===== src/rtl/pipe_ctrl_pkg.sv =====
// Shared encodings for the EX-stage pipeline controller: forward selects,
// multi-cycle sequencer states and the load result-source code.
package pipe_ctrl_pkg;

    localparam logic [1:0] FWD_RF  = 2'b00;
    localparam logic [1:0] FWD_WB  = 2'b01;
    localparam logic [1:0] FWD_MEM = 2'b10;

    localparam logic [1:0] RESULTSRC_LOAD = 2'b01;

    typedef enum logic {
        ST_IDLE = 1'b0,
        ST_BUSY = 1'b1
    } mul_state_e;

    // MEM beats WB so the youngest producer wins; x0 is hardwired zero.
    function automatic logic [1:0] fwd_sel(
        input logic [4:0] rs,
        input logic [4:0] rd_m,
        input logic       wr_m,
        input logic [4:0] rd_w,
        input logic       wr_w
    );
        if (wr_m && (rd_m != 5'd0) && (rd_m == rs))
            return FWD_MEM;
        else if (wr_w && (rd_w != 5'd0) && (rd_w == rs))
            return FWD_WB;
        else
            return FWD_RF;
    endfunction

endpackage


===== src/rtl/ex_hazard_ctrl_sat_counter.sv =====
// Saturating up-counter with asynchronous active-low clear, used for the
// stall/flush performance counters.
module sat_counter #(
    parameter int CNT_W = 16
) (
    input  logic             clk,
    input  logic             rst_n,
    input  logic             inc,
    output logic [CNT_W-1:0] cnt
);

    localparam logic [CNT_W-1:0] ONE = {{(CNT_W-1){1'b0}}, 1'b1};

    always_ff @(posedge clk or negedge rst_n) begin
        if (!rst_n)
            cnt <= '0;
        else if (inc && (cnt != '1))
            cnt <= cnt + ONE;
    end

endmodule


===== src/rtl/ex_hazard_ctrl.sv =====
// EX-stage hazard controller: operand forwarding, load-use / branch hazard
// resolution and sequencing of a multi-cycle multiply occupying EX.
module ex_hazard_ctrl
    import pipe_ctrl_pkg::*;
#(
    parameter int MUL_LAT = 4,
    parameter int CNT_W   = 16
) (
    input  logic             clk,
    input  logic             rst_n,
    input  logic [4:0]       Rs1D,
    input  logic [4:0]       Rs2D,
    input  logic [4:0]       Rs1E,
    input  logic [4:0]       Rs2E,
    input  logic [4:0]       RdE,
    input  logic             ResultSrcE0,
    input  logic             PCSrcE,
    input  logic             MulE,
    input  logic [4:0]       RdM,
    input  logic             RegWriteM,
    input  logic [4:0]       RdW,
    input  logic             RegWriteW,
    output logic [1:0]       ForwardAE,
    output logic [1:0]       ForwardBE,
    output logic             StallF,
    output logic             StallD,
    output logic             StallE,
    output logic             FlushD,
    output logic             FlushE,
    output logic             FlushM,
    output logic             MulGo,
    output logic             MulBusy,
    output logic [CNT_W-1:0] StallCnt,
    output logic [CNT_W-1:0] FlushCnt
);

    // Cycle 0 is spent in IDLE issuing MulGo, the final cycle in BUSY lets
    // the op advance, so BUSY holds for MUL_LAT-2 further stall cycles.
    localparam logic [7:0] MUL_LOAD = 8'(MUL_LAT - 2);

    logic [1:0][4:0] rs_e;
    logic [1:0][1:0] fwd;

    assign rs_e = {Rs2E, Rs1E};

    for (genvar i = 0; i < 2; i++) begin : g_fwd
        assign fwd[i] = fwd_sel(rs_e[i], RdM, RegWriteM, RdW, RegWriteW);
    end

    assign ForwardAE = fwd[0];
    assign ForwardBE = fwd[1];

    logic lw_stall;
    assign lw_stall = (ResultSrcE0 == RESULTSRC_LOAD[0]) && (RdE != 5'd0) &&
                      ((RdE == Rs1D) || (RdE == Rs2D));

    mul_state_e state, state_nxt;
    logic [7:0] cnt, cnt_nxt;

    always_ff @(posedge clk or negedge rst_n) begin
        if (!rst_n) begin
            state <= ST_IDLE;
            cnt   <= 8'd0;
        end else begin
            state <= state_nxt;
            cnt   <= cnt_nxt;
        end
    end

    always_comb begin
        state_nxt = state;
        cnt_nxt   = cnt;
        StallF    = 1'b0;
        StallD    = 1'b0;
        StallE    = 1'b0;
        FlushD    = 1'b0;
        FlushE    = 1'b0;
        FlushM    = 1'b0;
        MulGo     = 1'b0;
        case (state)
            ST_IDLE: begin
                if (MulE) begin
                    MulGo     = 1'b1;
                    StallF    = 1'b1;
                    StallD    = 1'b1;
                    StallE    = 1'b1;
                    FlushM    = 1'b1;
                    state_nxt = ST_BUSY;
                    cnt_nxt   = MUL_LOAD;
                end else begin
                    // A taken branch discards the dependent instruction, so it overrides the load stall.
                    StallF = lw_stall && !PCSrcE;
                    StallD = lw_stall && !PCSrcE;
                    FlushE = lw_stall || PCSrcE;
                    FlushD = PCSrcE;
                end
            end
            ST_BUSY: begin
                // The op in EX can never be killed here, so branch and load hazards wait for IDLE.
                if (cnt != 8'd0) begin
                    StallF  = 1'b1;
                    StallD  = 1'b1;
                    StallE  = 1'b1;
                    FlushM  = 1'b1;
                    cnt_nxt = cnt - 8'd1;
                end else begin
                    state_nxt = ST_IDLE;
                end
            end
            default: state_nxt = ST_IDLE;
        endcase
    end

    assign MulBusy = (state == ST_BUSY);

    sat_counter #(.CNT_W(CNT_W)) u_stall_cnt (
        .clk   (clk),
        .rst_n (rst_n),
        .inc   (StallF),
        .cnt   (StallCnt)
    );

    sat_counter #(.CNT_W(CNT_W)) u_flush_cnt (
        .clk   (clk),
        .rst_n (rst_n),
        .inc   (PCSrcE),
        .cnt   (FlushCnt)
    );

endmodule

===== config.mk =====
export PLATFORM = asap7
export DESIGN_NAME = ex_hazard_ctrl
export DESIGN_NICKNAME = d
export VERILOG_FILES = /design/src/rtl/pipe_ctrl_pkg.sv /design/src/rtl/ex_hazard_ctrl_sat_counter.sv /design/src/rtl/ex_hazard_ctrl.sv
export SDC_FILE = /design/constraint.sdc
export NUM_CORES = 1
export LEC_CHECK = 0
export BUFFER_PORTS_ARGS = -buffer_cell BUFx2_ASAP7_75t_R
export CAP_MARGIN = 10
export CORE_MARGIN = 1.5
export CORE_UTILIZATION = 59
export CORNER = TC
export CTS_BUF_LIST = BUFx8_ASAP7_75t_R
export CTS_CLUSTER_DIAMETER = 5
export DETAILED_ROUTE_END_ITERATION = 10
export GPL_TIMING_DRIVEN = 0
export MAX_ROUTING_LAYER = M5
export PLACE_DENSITY = 0.95
export SYNTH_ARGS = -nofsm -noshare
export SYNTH_HDL_FRONTEND = slang
export SYNTH_SLANG_ARGS = --single-unit
export TNS_END_PERCENT = 20

===== constraint.sdc =====
# times in ps, capacitances in fF
create_clock -name clk -period 600 [get_ports clk]
set_clock_uncertainty 15 [all_clocks]
set_input_delay 60 -clock clk [delete_from_list [all_inputs] [get_ports clk]]
set_output_delay 60 -clock clk [all_outputs]
set_load 1 [all_outputs]

* Word-level counts from Yosys, hierarchy flattened
Index checks and enable logic that the tools add are counted.
Storage, ports and cells: output and inout port bits 44, word-level logic and storage cells 54, input bits 42, flip-flop bits (word level) 41
Cells by class: bitwise gates (word level) 1, add/sub/neg operators 3, eq/ne operators 10, mux-type cells 17, reductions and logical operators 19
Operator list (count):
- $add 16x1->16 const B | 2
- $ne 16x16->1 const B | 2
- $eq 5x5->1 | 6
- $mux 8 | 2
- $pmux 8 s2 | 1
- $reduce_bool 5->1 | 3
- $logic_and 1x1->1 | 11
- $mux 1 | 10
- $reduce_bool 8->1 | 1
- $sub 8x1->8 const B | 1
- $mux 2 | 2
- $pmux 1 s2 | 2
- $logic_or 1x1->1 | 2
- $ne 2x1->1 const B | 1
- $ne 2x2->1 const B | 1
- $reduce_and 2->1 | 1
- $logic_not 1->1 | 1
- $not 1->1 | 1

* Depth between registers and ports, before layout
Gate-level depths: netlist (run 1).
word-level depth 7, mapped depth 8, depth with buffers taken out 6

* By module
Synthesis (run 1) repeated with hierarchy kept, for this count alone.
Second synthesis, totals: cell total of the unflattened synthesis 262, area, all modules 38.914 µm²
By module, submodules not included:
- sat_counter | area an instance 12.101 µm², instances 2, seq. area each 6.065 µm², cells an instance 79
- ex_hazard_ctrl | area an instance 14.711 µm², instances 1, seq. area each 3.412 µm², cells an instance 104

* Worst setup path after synthesis (run 1)
Ideal clock, no wire load.
path kind reg2reg, start register u_stall_cnt.cnt[1], end register u_stall_cnt.cnt[3], period minus slack after synthesis 341.9 ps, path slack 258.1 ps, stages on the path, launching flop included 8, buffers on the path 1, data arrival time 298.3 ps, data required time 556.4 ps, setup time 28.6 ps, cells stage by stage DFFASRHQNx1 -> OR5x1 -> OR4x1 -> OR4x1 -> OA22x2 -> BUFx6f -> AND3x2 -> XNOR2x1
On the way: word-level cells in the longest chain between the ends 2, elaborated cells between the ends (all ways) 3, classes of those cells add/sub: 1; eq/ne: 1; reduce/logical: 1
Ends and longest elaborated chain:
- from (decl) | RTL line ex_hazard_ctrl_sat_counter.sv:9 | output logic [CNT_W-1:0] cnt
- from (signal assigned) | RTL line ex_hazard_ctrl_sat_counter.sv:18 | cnt <= cnt + ONE;
- branches (longest 2 deep; another with $add 16x1->16)
Parallel ways; which one is timed is not known. A chain may end at the register's enable or synchronous reset.

* Worst setup path in the final report (run 1)
start register cnt[0], end output StallF
On the way: word-level cells in the longest chain between the ends 3
Ends and longest elaborated chain:
- from (decl) | RTL line ex_hazard_ctrl.sv:58 | logic [7:0] cnt, cnt_nxt;
- from (signal assigned) | RTL line ex_hazard_ctrl.sv:66 | cnt <= cnt_nxt;
- $reduce_bool 8->1 | RTL line ex_hazard_ctrl.sv:100 | if (cnt != 8'd0) begin
- $mux 1 | RTL line ex_hazard_ctrl.sv:100
- $pmux 1 s2 | RTL line ex_hazard_ctrl.sv:80 | case (state)
- to (decl) | RTL line ex_hazard_ctrl.sv:25 | output logic StallF,
No other way between the ends.

==> results of run 1 <==
==> cells in the final DEF, fill, tap and decap left out, drive strengths merged, types with 7 or more instances in the layout <==
cell | synthesis | final
AND2 | 10 | 10
AND3 | 12 | 12
AND4 | 11 | 11
BUF | 6 | 97
DFFASRHQN | 41 | 41
INV | 42 | 44
NOR2 | 9 | 9
OR2 | 9 | 9
OR3 | 9 | 9
OR4 | 7 | 7
OR5 | 7 | 7
TIEHI | 1 | 41
XNOR2 | 53 | 53
==> where the power goes <==
group | switching, uW | total [uW] | internal, uW
Clock | 27.2 | 62.1 | 34.9
Sequential | 32.3 | 149 | 117
Combinational | 78.2 | 180 | 102
Total | 138 | 392 | 254
==> worst max-delay path: stages, from the launching register on <==
cell                     delay (ps)
DFFASRHQNx1_ASAP7_75t_R          70
AND4x1_ASAP7_75t_R               50
AOI21x1_ASAP7_75t_R              29
OR2x4_ASAP7_75t_R                40
BUFx6f_ASAP7_75t_R               20
OR2x2_ASAP7_75t_R                23
BUFx2_ASAP7_75t_R                24
BUFx2_ASAP7_75t_R                21
BUFx2_ASAP7_75t_R                19
==> final cells by class <==
cell class                 instances  area, um^2  share of cell area (%)
multi-input combinational        158        19.1                    39.9
sequential                        41        15.5                    32.4
timing repair buffer              85        6.20                    12.9
inverter                          42        1.87                    3.89
tie                               41        1.79                    3.74
tap                               56        1.63                    3.41
clock buffer                       6        1.05                    2.19
buffer                             6       0.598                    1.25
clock inverter                     2       0.117                   0.243
==> per-stage QoR <==
step | utilization, % | hold slack [ps] | power [uW] | cells | setup WS, ps
global placement | 78.4 | 44.5 | 328 | 429 | 238
finish | 80.4 | 25.5 | 392 | 437 | 180
CTS | 80.4 | 29.1 | 394 | 437 | 182
floorplan | - | 23.8 | 279 | 288 | 258
detailed placement | 78.4 | 46.8 | 332 | 429 | 238
global route | 80.4 | 26.6 | 406 | 437 | 171
==> synth_stat cells, drive strengths merged <==
| cell | number |
|---|---|
| AND5 | 5 |
| NOR2 | 9 |
| OR3 | 9 |
| TIEHI | 1 |
| AND2 | 10 |
| AO21 | 3 |
| AND3 | 12 |
| AOI21 | 5 |
| DFFASRHQN | 41 |
| AOI211 | 1 |
| NAND2 | 5 |
| BUF | 6 |
| OA21 | 3 |
| OR2 | 9 |
| OA211 | 2 |
| OR4 | 7 |
| OA22 | 1 |
| OR5 | 7 |
| AND4 | 11 |
| OAI21 | 6 |
| XNOR2 | 53 |
| INV | 42 |
==> final timing paths <==
path                                            end  cells after the start  slack [ps]               start
worst max-delay path                         StallF                      8         180              cnt[0]
worst min-delay path                         cnt[7]                      1          26               rst_n
worst max register to register  u_flush_cnt.cnt[11]                      7         237  u_flush_cnt.cnt[1]
worst min register to register   u_stall_cnt.cnt[8]                      1          46  u_stall_cnt.cnt[8]
max in group asynchronous        u_stall_cnt.cnt[1]                      1         506               rst_n
min in group clk                u_flush_cnt.cnt[15]                      4          45              PCSrcE
==> per-layer routing <==
layer,part of all wire [%],routed length (um)
M7,0,0
M6,0,0
M5,6.4,49
M4,8.8,68
M3,50,383
M2,35,268
==> flip-flops by register name, summed over array words and instances, names as in the netlist <==
register,count
u_flush_cnt.cnt,16
u_stall_cnt.cnt,16
cnt,8
MulBusy,1
==> cells by family after synthesis <==
group / count (synthesis) / synth area share (%)
simple gates: 84 / 21.9
xor+xnor: 53 / 23.1
other cells: 1 / 0.118
compound gates: 21 / 6.47
buf+inv: 48 / 6.63
flops: 41 / 41.8
==> flow_metrics.py, run 1 <==
metrics = {
    "outcome": {
        "status": "finished clean",
    },
    "routing": {
        "detail_route.wirelength_um": 770,
        "final_routed_drc_violation_total": 0,
        "antenna_violating_nets_post_route": 0,
        "drtIter0Drc": 56,
        "drt_first_pass_iters": 3,
        "avgRoutedWirePerCell_um": 1.76,
        "vias_per_cell": 6.21,
        "routed-via-count": 2713,
    },
    "floorplanning": {
        "fp.coreArea_um2": 59.6,
        "floorplan.rows": 28,
        "initial_utilization_pct": 62.4,
        "top_level_ports": 86,
        "die_area_um2": 120,
        "die_width_um": 10.9,
        "floorplan.die.height_um": 10.9,
    },
    "clocking": {
        "clock_tree.htree_level_count": 2,
        "cts-root-to-sink-buffers": 2,
        "cts_setup_buffers": 0,
        "clock_sink_count": 41,
        "root_buffer": "BUFx8_ASAP7_75t_R",
        "clk_latency_ps": 48,
        "clock_tree_from_tritoncts": "built",
        "clk_pin_slew_worst_paths_ps": 16,
        "cts-resized-gates": 0,
        "numCtsBuffers": 5,
        "cts_hold_buffers": 0,
    },
    "power": {
        "ir_drop_mv": 2.12,
        "leakagePower_uw": 0.0353,
        "power-per-cell-area_nw_per_um2": 8170,
    },
    "timing": {
        "hold_viol": 0,
        "max_freq_mhz": 2380,
        "worstMarginPinSlew_ps": 180,
        "setup-violations-final": 0,
        "fin_tns_setup_ps": 0,
        "rsz0062_at_grt": "no",
        "slew_headroom_pct": 43.7,
        "finalMaxSlewViolations": 0,
        "finalCritPeriodShare_pct": 70.0,
        "post-route-min-period_ps": 420,
    },
    "yosys": {
        "synthesis.area_um2": 37.2,
        "yosys_register_bits": 41,
        "synth.top_cells.by_area": "DFFASRHQNx1_ASAP7_75t_R (42%), XNOR2x2_ASAP7_75t_R (20%), INVx1_ASAP7_75t_R (4.7%)",
        "synth.top_cell.area_share_pct": 41.8,
        "yosys.cell_types.count": 30,
        "post_synth_inst_count": 248,
        "ys_seq_area_share_pct": 41.8,
        "ys_warn_count": 1,
        "post_synth_top_area_cell": "DFFASRHQNx1_ASAP7_75t_R",
        "synthesis.area_per_instance_um2": 0.150,
    },
    "placed_design": {
        "dp_hpwl_um": 635,
        "detailed_place.area_um2": 46.8,
        "placement.io_buffers": 85,
        "globalplace.congestion": 0.611,
    },
    "global_route": {
        "largest_net_degree_at_the_start_of_global_routing": 42,
        "gr-usage-m3_pct": 15.5,
        "use_m2_pct": 15.3,
        "global_route.overflow_total": 0,
        "grt_pass1_wl_um": 1190,
        "number_of_global_route_vias_before_repair": 2605,
        "grt_use_total_pct": 9.98,
        "use_m4_pct": 2.88,
        "grt-busiest-layer": "M3",
    },
    "worst_hold_path": {
        "worst_hold_path_type": "input pin to async pin",
    },
    "critical_path": {
        "crit_path_max_fanout": 6,
        "worst-endpoint-arrival_ps": 345,
        "criticalPathCategory": "flip-flop to output pin",
        "end_kind": "output pin",
        "cp-start-kind": "flip-flop",
        "critical_path_required_ps": 525,
    },
    "final_layout": {
        "n_fill_cell": 284,
        "drive_above_1_share_pct": 46.7,
        "area_delta_synth_final_pct": 28.9,
        "postLayoutCellArea_um2": 47.9,
        "antenna-diode-count": 0,
        "finish.net_count": 422,
    },
    "run": {
        "maxCapViolCount": 0,
    },
}
No activity file was read; power rests on OpenSTA's default activity.
==> run 2, diff against run 1 <==
--- a/config.mk
+++ b/config.mk
@@ -5,17 +5,18 @@
 export SDC_FILE = /design/constraint.sdc
 export NUM_CORES = 1
 export LEC_CHECK = 0
+export ABC_AREA = 1
 export BUFFER_PORTS_ARGS = -buffer_cell BUFx2_ASAP7_75t_R
 export CAP_MARGIN = 10
 export CORE_MARGIN = 1.5
-export CORE_UTILIZATION = 59
+export CORE_UTILIZATION = 57
 export CORNER = TC
 export CTS_BUF_LIST = BUFx8_ASAP7_75t_R
 export CTS_CLUSTER_DIAMETER = 5
 export DETAILED_ROUTE_END_ITERATION = 10
 export GPL_TIMING_DRIVEN = 0
 export MAX_ROUTING_LAYER = M5
-export PLACE_DENSITY = 0.95
+export PLACE_DENSITY = 0.89
 export SYNTH_ARGS = -nofsm -noshare
 export SYNTH_HDL_FRONTEND = slang
 export SYNTH_SLANG_ARGS = --single-unit
==> constraint.sdc (replaced) <==
# times in ps, capacitances in fF
create_clock -name clk -period 400 [get_ports clk]
set_clock_uncertainty 15 [all_clocks]
set_input_delay 40 -clock clk [delete_from_list [all_inputs] [get_ports clk]]
set_output_delay 40 -clock clk [all_outputs]
set_load 1 [all_outputs]
==> run 2 against run 1 <==
Die area grew 24%; sequential power is 11% lower; cell count is 25% higher; hold slack worse by 20 ps; via count is 24% higher; combinational power down 31%.
==> flow_metrics.py, run 2 <==
metrics = {
    "yosys": {
        "post_synth_top_area_cell": "DFFASRHQNx1_ASAP7_75t_R",
        "yosys_register_bits": 41,
        "yosys.cell_types.count": 30,
        "postSynth.topFlopCell": "DFFASRHQNx1_ASAP7_75t_R",
        "synthesis.area_per_instance_um2": 0.140,
        "post_synth_inst_count": 345,
        "yosysMostFrequentCell": "DFFASRHQNx1_ASAP7_75t_R",
        "ys_seq_area_share_pct": 32.3,
        "synth.top_cell.area_share_pct": 32.3,
        "async_reset_ff_share_pct": 100,
        "synth_common_cells": "DFFASRHQNx1_ASAP7_75t_R (41), XOR2x2_ASAP7_75t_R (40), INVx1_ASAP7_75t_R (38)",
        "ys_warn_count": 1,
        "synthesis.area_um2": 48.1,
        "synth.top_cells.by_area": "DFFASRHQNx1_ASAP7_75t_R (32%), XOR2x2_ASAP7_75t_R (13%), NOR2x1_ASAP7_75t_R (6.5%)",
    },
    "timing": {
        "hold_slack_ps": 5.83,
        "slew_headroom_pct": 42.9,
        "finalMaxSlewViolations": 0,
        "worstMarginPinSlew_ps": 183,
        "setup-violations-final": 0,
        "finalCritPeriodShare_pct": 95.9,
        "max_freq_mhz": 2610,
        "fin_tns_setup_ps": 0,
        "post-route-min-period_ps": 384,
        "rsz0062_at_grt": "no",
        "hold_viol": 0,
    },
    "clocking": {
        "clock_sink_count": 41,
        "cts_hold_buffers": 0,
        "clock_tree_from_tritoncts": "built",
        "clk_pin_slew_worst_paths_ps": 17,
        "clk_latency_ps": 48,
        "cts-root-to-sink-buffers": 2,
        "clock_tree.htree_level_count": 2,
        "root_buffer": "BUFx8_ASAP7_75t_R",
        "numCtsBuffers": 5,
    },
    "worst_hold_path": {
        "worst_hold_path_type": "input pin to async pin",
    },
    "placed_design": {
        "placement.io_buffers": 85,
        "dp_hpwl_um": 777,
        "globalplace.congestion": 0.586,
        "place_inst": 536,
    },
    "floorplanning": {
        "floorplan.rows": 33,
        "floorplan.die.height_um": 12.2,
        "initial_utilization_pct": 59.2,
        "fp.coreArea_um2": 81.3,
        "top_level_ports": 86,
        "die_width_um": 12.2,
        "die_area_um2": 149,
    },
    "final_layout": {
        "top_regs": "u_flush_cnt.cnt: 16 flops, u_stall_cnt.cnt: 16 flops, cnt: 8 flops",
        "mostFrequentLayoutCell": "BUFx2_ASAP7_75t_R",
        "final_util_pct": 73.1,
        "antenna-diode-count": 0,
        "layout.cells.non_filler": 548,
        "finish.net_count": 523,
        "final_cell_mix": "BUFx2_ASAP7_75t_R (88), DFFASRHQNx1_ASAP7_75t_R (41), TIEHIx1_ASAP7_75t_R (41), INVx1_ASAP7_75t_R (41), XOR2x2_ASAP7_75t_R (40)",
        "drive_above_1_share_pct": 43.2,
        "area_delta_synth_final_pct": 23.5,
    },
    "routing": {
        "drtIter0Drc": 83,
        "detailroute.wirelength.m3_um": 476,
        "avgRoutedWirePerCell_um": 1.72,
        "final_routed_drc_violation_total": 0,
        "detailroute.wirelength.m4_um": 67,
        "antenna_violating_nets_post_route": 0,
        "drt_first_pass_iters": 4,
        "vias_per_cell": 6.14,
        "detail_route.wirelength_um": 941,
        "routed.top_layer": "M5",
        "wl_m2_um": 319,
        "routed-via-count": 3363,
    },
    "outcome": {
        "status": "finished clean",
    },
    "global_route": {
        "number_of_global_route_vias_before_repair": 3440,
        "grt_pass1_wl_um": 1560,
        "grt_use_total_pct": 10.2,
        "global_route.overflow_total": 0,
        "largest_net_degree_at_the_start_of_global_routing": 42,
    },
    "power": {
        "leakagePower_uw": 0.0513,
        "ir_drop_mv": 2.43,
        "power-per-cell-area_nw_per_um2": 5750,
        "total_power_uw": 342,
    },
    "critical_path": {
        "cp-start-kind": "flip-flop",
        "critical_path_required_ps": 345,
        "crit_path_max_fanout": 11,
        "end_kind": "output pin",
        "startpoint": "cnt[0]",
        "criticalPathCategory": "flip-flop to output pin",
        "worst_r2r_startpoint": "u_stall_cnt.cnt[0]",
        "worst-endpoint-arrival_ps": 329,
    },
    "run": {
        "maxCapViolCount": 0,
    },
}
[run 2: final timing paths]
| path | end | slack [ps] | cells past startpoint |
|---|---|---|---|
| worst min-delay path | u_stall_cnt.cnt[6] | 6 | 1 |
| worst max-delay path | StallF | 16 | 8 |
| worst min register to register | u_stall_cnt.cnt[14] | 41 | 1 |
| min in group clk | u_flush_cnt.cnt[9] | 21 | 4 |
| worst max register to register | u_stall_cnt.cnt[10] | 29 | 11 |
| max in group asynchronous | u_flush_cnt.cnt[10] | 323 | 1 |
[run 2: per-layer routing]
metal	global-route usage [%]	vias up
M1	-	1313
M2	16.0	1786
M3	16.4	191
M4	1.91	73
M5	3.67	0
M6	-	0
M7	-	-
[run 2: report_power, final]
group / switching [uW] / internal, uW / total [uW] / leakage (uW)
clock network: 40.3 / 44.0 / 84.3 / 0.00127
logic: 55.6 / 69.7 / 125 / 0.0431
registers: 17.4 / 115 / 132 / 0.00694
[run 2: layout make-up]
type | instances | area, um^2
Buffer | 9 | 0.919
Clock buffer | 5 | 0.875
Clock inverter | 3 | 0.131
Fill cell | 416 | 21.9
Inverter | 47 | 2.22
Multi-Input combinational cell | 247 | 29.5
Sequential cell | 41 | 15.5
Tap cell | 66 | 1.92
Tie cell | 41 | 1.79
Timing Repair Buffer | 89 | 6.55
[run 2: stage by stage]
step                setup slack [ps]  instance area (um^2)
finish                          16.2                  59.4
CTS                             5.96                  59.2
detailed placement              31.2                  58.0
floorplan                       60.9                  49.9
global route                    6.69                  59.4
global placement                36.9                  58.0
[run 2: logic make-up (layout without fill, tap and decap cells)]
group,Yosys count,in the layout,synth area share [%]
other cells,1,41,0.0909
flops,41,41,32.3
xor+xnor,58,58,19.3
compound gates,46,46,10.8
buf+inv,56,153,6.36
simple gates,143,143,31.2
[run 2: worst max-delay path: stages (launching register included)]
cell and delay [ps]:
DFFASRHQNx1_ASAP7_75t_R 66, AND4x2_ASAP7_75t_R 54, NAND3x1_ASAP7_75t_R 18, AOI21x1_ASAP7_75t_R 20, OAI21x1_ASAP7_75t_R 14, BUFx3_ASAP7_75t_R 32
BUFx6f_ASAP7_75t_R 32, BUFx2_ASAP7_75t_R 23, BUFx2_ASAP7_75t_R 19
[run 2: what timing repair did]
item | in CTS | in global routing
setup buffers | 2 | 2
setup endpoints to repair | 2 | 1
endpoints found under the hold margin | 0 | 0
gates resized for setup | 2 | 1
==> run 3, diff against run 2 <==
--- a/config.mk
+++ b/config.mk
@@ -8,6 +8,7 @@
 export ABC_AREA = 1
 export BUFFER_PORTS_ARGS = -buffer_cell BUFx2_ASAP7_75t_R
 export CAP_MARGIN = 10
+export CORE_ASPECT_RATIO = 0.9
 export CORE_MARGIN = 1.5
 export CORE_UTILIZATION = 57
 export CORNER = TC
==> run 3 against run 2 <==
Global-route usage shrank 0.089 points; sequential power is essentially flat; largest cell class unchanged; cell count shrank 0.73%; sequential share of layout area is essentially flat.
==> flow_metrics.py, run 3 (synthesis results as in run 2) <==
metrics = {
    "outcome": {
        "status": "finished clean",
    },
    "timing": {
        "finalCritPeriodShare_pct": 96.8,
        "slew_headroom_pct": 41.7,
        "max_freq_mhz": 2580,
        "fin_tns_setup_ps": 0,
        "worstMarginPinSlew_ps": 187,
        "setup-violations-final": 0,
        "hold_viol": 0,
        "final_critical_path_setup_slack_ps": 12.7,
        "finalMaxSlewViolations": 0,
        "post-route-min-period_ps": 387,
        "rsz0062_at_grt": "no",
    },
    "clocking": {
        "clk_pin_slew_worst_paths_ps": 17,
        "clock_tree.htree_level_count": 2,
        "cts-root-to-sink-buffers": 2,
        "numCtsBuffers": 5,
        "clock_sink_count": 41,
        "clk_latency_ps": 49,
        "clock_tree_from_tritoncts": "built",
        "cts_hold_buffers": 0,
        "root_buffer": "BUFx8_ASAP7_75t_R",
    },
    "critical_path": {
        "crit_path_max_fanout": 11,
        "critPathMostFrequentCell": "BUFx2_ASAP7_75t_R",
        "worst_r2r_startpoint": "u_stall_cnt.cnt[0]",
        "crit_path_cell_trace": "AND4x2, NAND3x1, AOI21x1, OAI21x1, BUFx3, BUFx6f, BUFx2, BUFx2",
        "critical_path.max_stage_delay_ps": 69,
        "cp-start-kind": "flip-flop",
        "criticalPathCategory": "flip-flop to output pin",
        "startpoint": "cnt[0]",
        "critical-path-slowest-cell": "DFFASRHQNx1_ASAP7_75t_R",
        "worst-endpoint-arrival_ps": 332,
        "end_kind": "output pin",
        "cpLargestDelayFamily": "buffers and inverters",
        "worstPathBufferInverterCount": 4,
        "critical_path_required_ps": 345,
    },
    "routing": {
        "drt_first_pass_iters": 3,
        "drtIter0Drc": 68,
        "vias_per_cell": 6.02,
        "final_routed_drc_violation_total": 0,
        "avgRoutedWirePerCell_um": 1.71,
        "antenna_violating_nets_post_route": 0,
        "routed-via-count": 3273,
        "detail_route.wirelength_um": 928,
    },
    "power": {
        "ir_drop_mv": 2.04,
        "total_power_uw": 344,
        "leakagePower_uw": 0.0514,
        "power-per-cell-area_nw_per_um2": 5800,
    },
    "global_route": {
        "grt_use_total_pct": 10.1,
        "largest_net_degree_at_the_start_of_global_routing": 42,
        "grt_pass1_wl_um": 1530,
        "global_route.overflow_total": 0,
        "number_of_global_route_vias_before_repair": 3355,
    },
    "placed_design": {
        "dpl_worst_slack_ps": 34.8,
        "placement.io_buffers": 85,
        "globalplace.congestion": 0.614,
        "dp_hpwl_um": 766,
        "place_inst": 532,
    },
    "floorplanning": {
        "initial_utilization_pct": 59.5,
        "fp.coreArea_um2": 80.9,
        "die_area_um2": 149,
        "top_level_ports": 86,
        "floorplan.rows": 31,
        "floorplan.die.height_um": 11.7,
        "die_width_um": 12.7,
    },
    "final_layout": {
        "antenna-diode-count": 0,
        "final_cell_mix": "BUFx2_ASAP7_75t_R (88), DFFASRHQNx1_ASAP7_75t_R (41), TIEHIx1_ASAP7_75t_R (41), XOR2x2_ASAP7_75t_R (40), INVx1_ASAP7_75t_R (39)",
        "final_util_pct": 73.3,
        "area_delta_synth_final_pct": 23.3,
        "drive_above_1_share_pct": 43.6,
        "layout.cells.non_filler": 544,
        "top_regs": "u_flush_cnt.cnt: 16 flops, u_stall_cnt.cnt: 16 flops, cnt: 8 flops",
        "mostFrequentLayoutCell": "BUFx2_ASAP7_75t_R",
        "finish.net_count": 523,
    },
    "worst_hold_path": {
        "worst_hold_path_type": "input pin to async pin",
    },
    "run": {
        "maxCapViolCount": 0,
    },
}
-- run 3: changes by cell type in the layout (fill, tap and decap cells not counted) --
cell / previous run / this run
INVx1_ASAP7_75t_R: 41 / 39
INVx2_ASAP7_75t_R: 8 / 10
-- run 3: area by class of cell --
type                    count  area, um^2
tie cells                  41        1.79
multi-input cells         247        29.5
clock inverters             3       0.160
clock buffers               5       0.875
plain buffers               9       0.919
fillers                   370        21.6
inverters                  47        2.22
well taps                  62        1.81
flip-flops and latches     41        15.5
repair buffers             89        6.55
-- run 3: through the flow --
stage               area [um^2]  hold WS [ps]
finish                     59.3          5.85
floorplan                  49.9          3.84
global placement           57.9          41.3
detailed placement         57.9          42.9
global route               59.3          7.68
CTS                        59.2          10.6
-- run 3: path summary, 6_finish.rpt --
path / to / slack (ps) / depth (start not counted)
worst max-delay path: StallF / 13 / 8
worst min-delay path: u_stall_cnt.cnt[13] / 6 / 1
worst max register to register: u_stall_cnt.cnt[11] / 35 / 11
worst min register to register: u_stall_cnt.cnt[14] / 42 / 1
max in group asynchronous: u_flush_cnt.cnt[14] / 322 / 1
min in group clk: u_flush_cnt.cnt[9] / 21 / 4
-- run 3: where the power goes --
part | internal (uW) | switching, uW | leakage (uW)
clock | 44.4 | 42.3 | 0.00132
sequential | 115 | 17.4 | 0.00694
combinational | 69.7 | 55.9 | 0.0431
-- run 3: worst reg2reg max path: cells and delay by family (launching register included) --
kind / cells / stage delay [ps]
and+or+nand+nor: 8 / 179
buffers and inverters: 3 / 79
DFF: 1 / 76
-- run 3: repair_timing --
action / CTS / global route
setup buffers: 2 / 2
resized for setup: 2 / 1
pin swaps: 0 / 0
endpoints found under the setup margin: 2 / 1
-- run 3: layer usage --
layer	vias up	wire [um]	track usage, %
M5	0	66	3.47
M4	67	75	2.51
M6	0	0	-
M7	-	0	-
M1	1313	-	-
M3	186	474	16.5
M2	1707	312	15.3
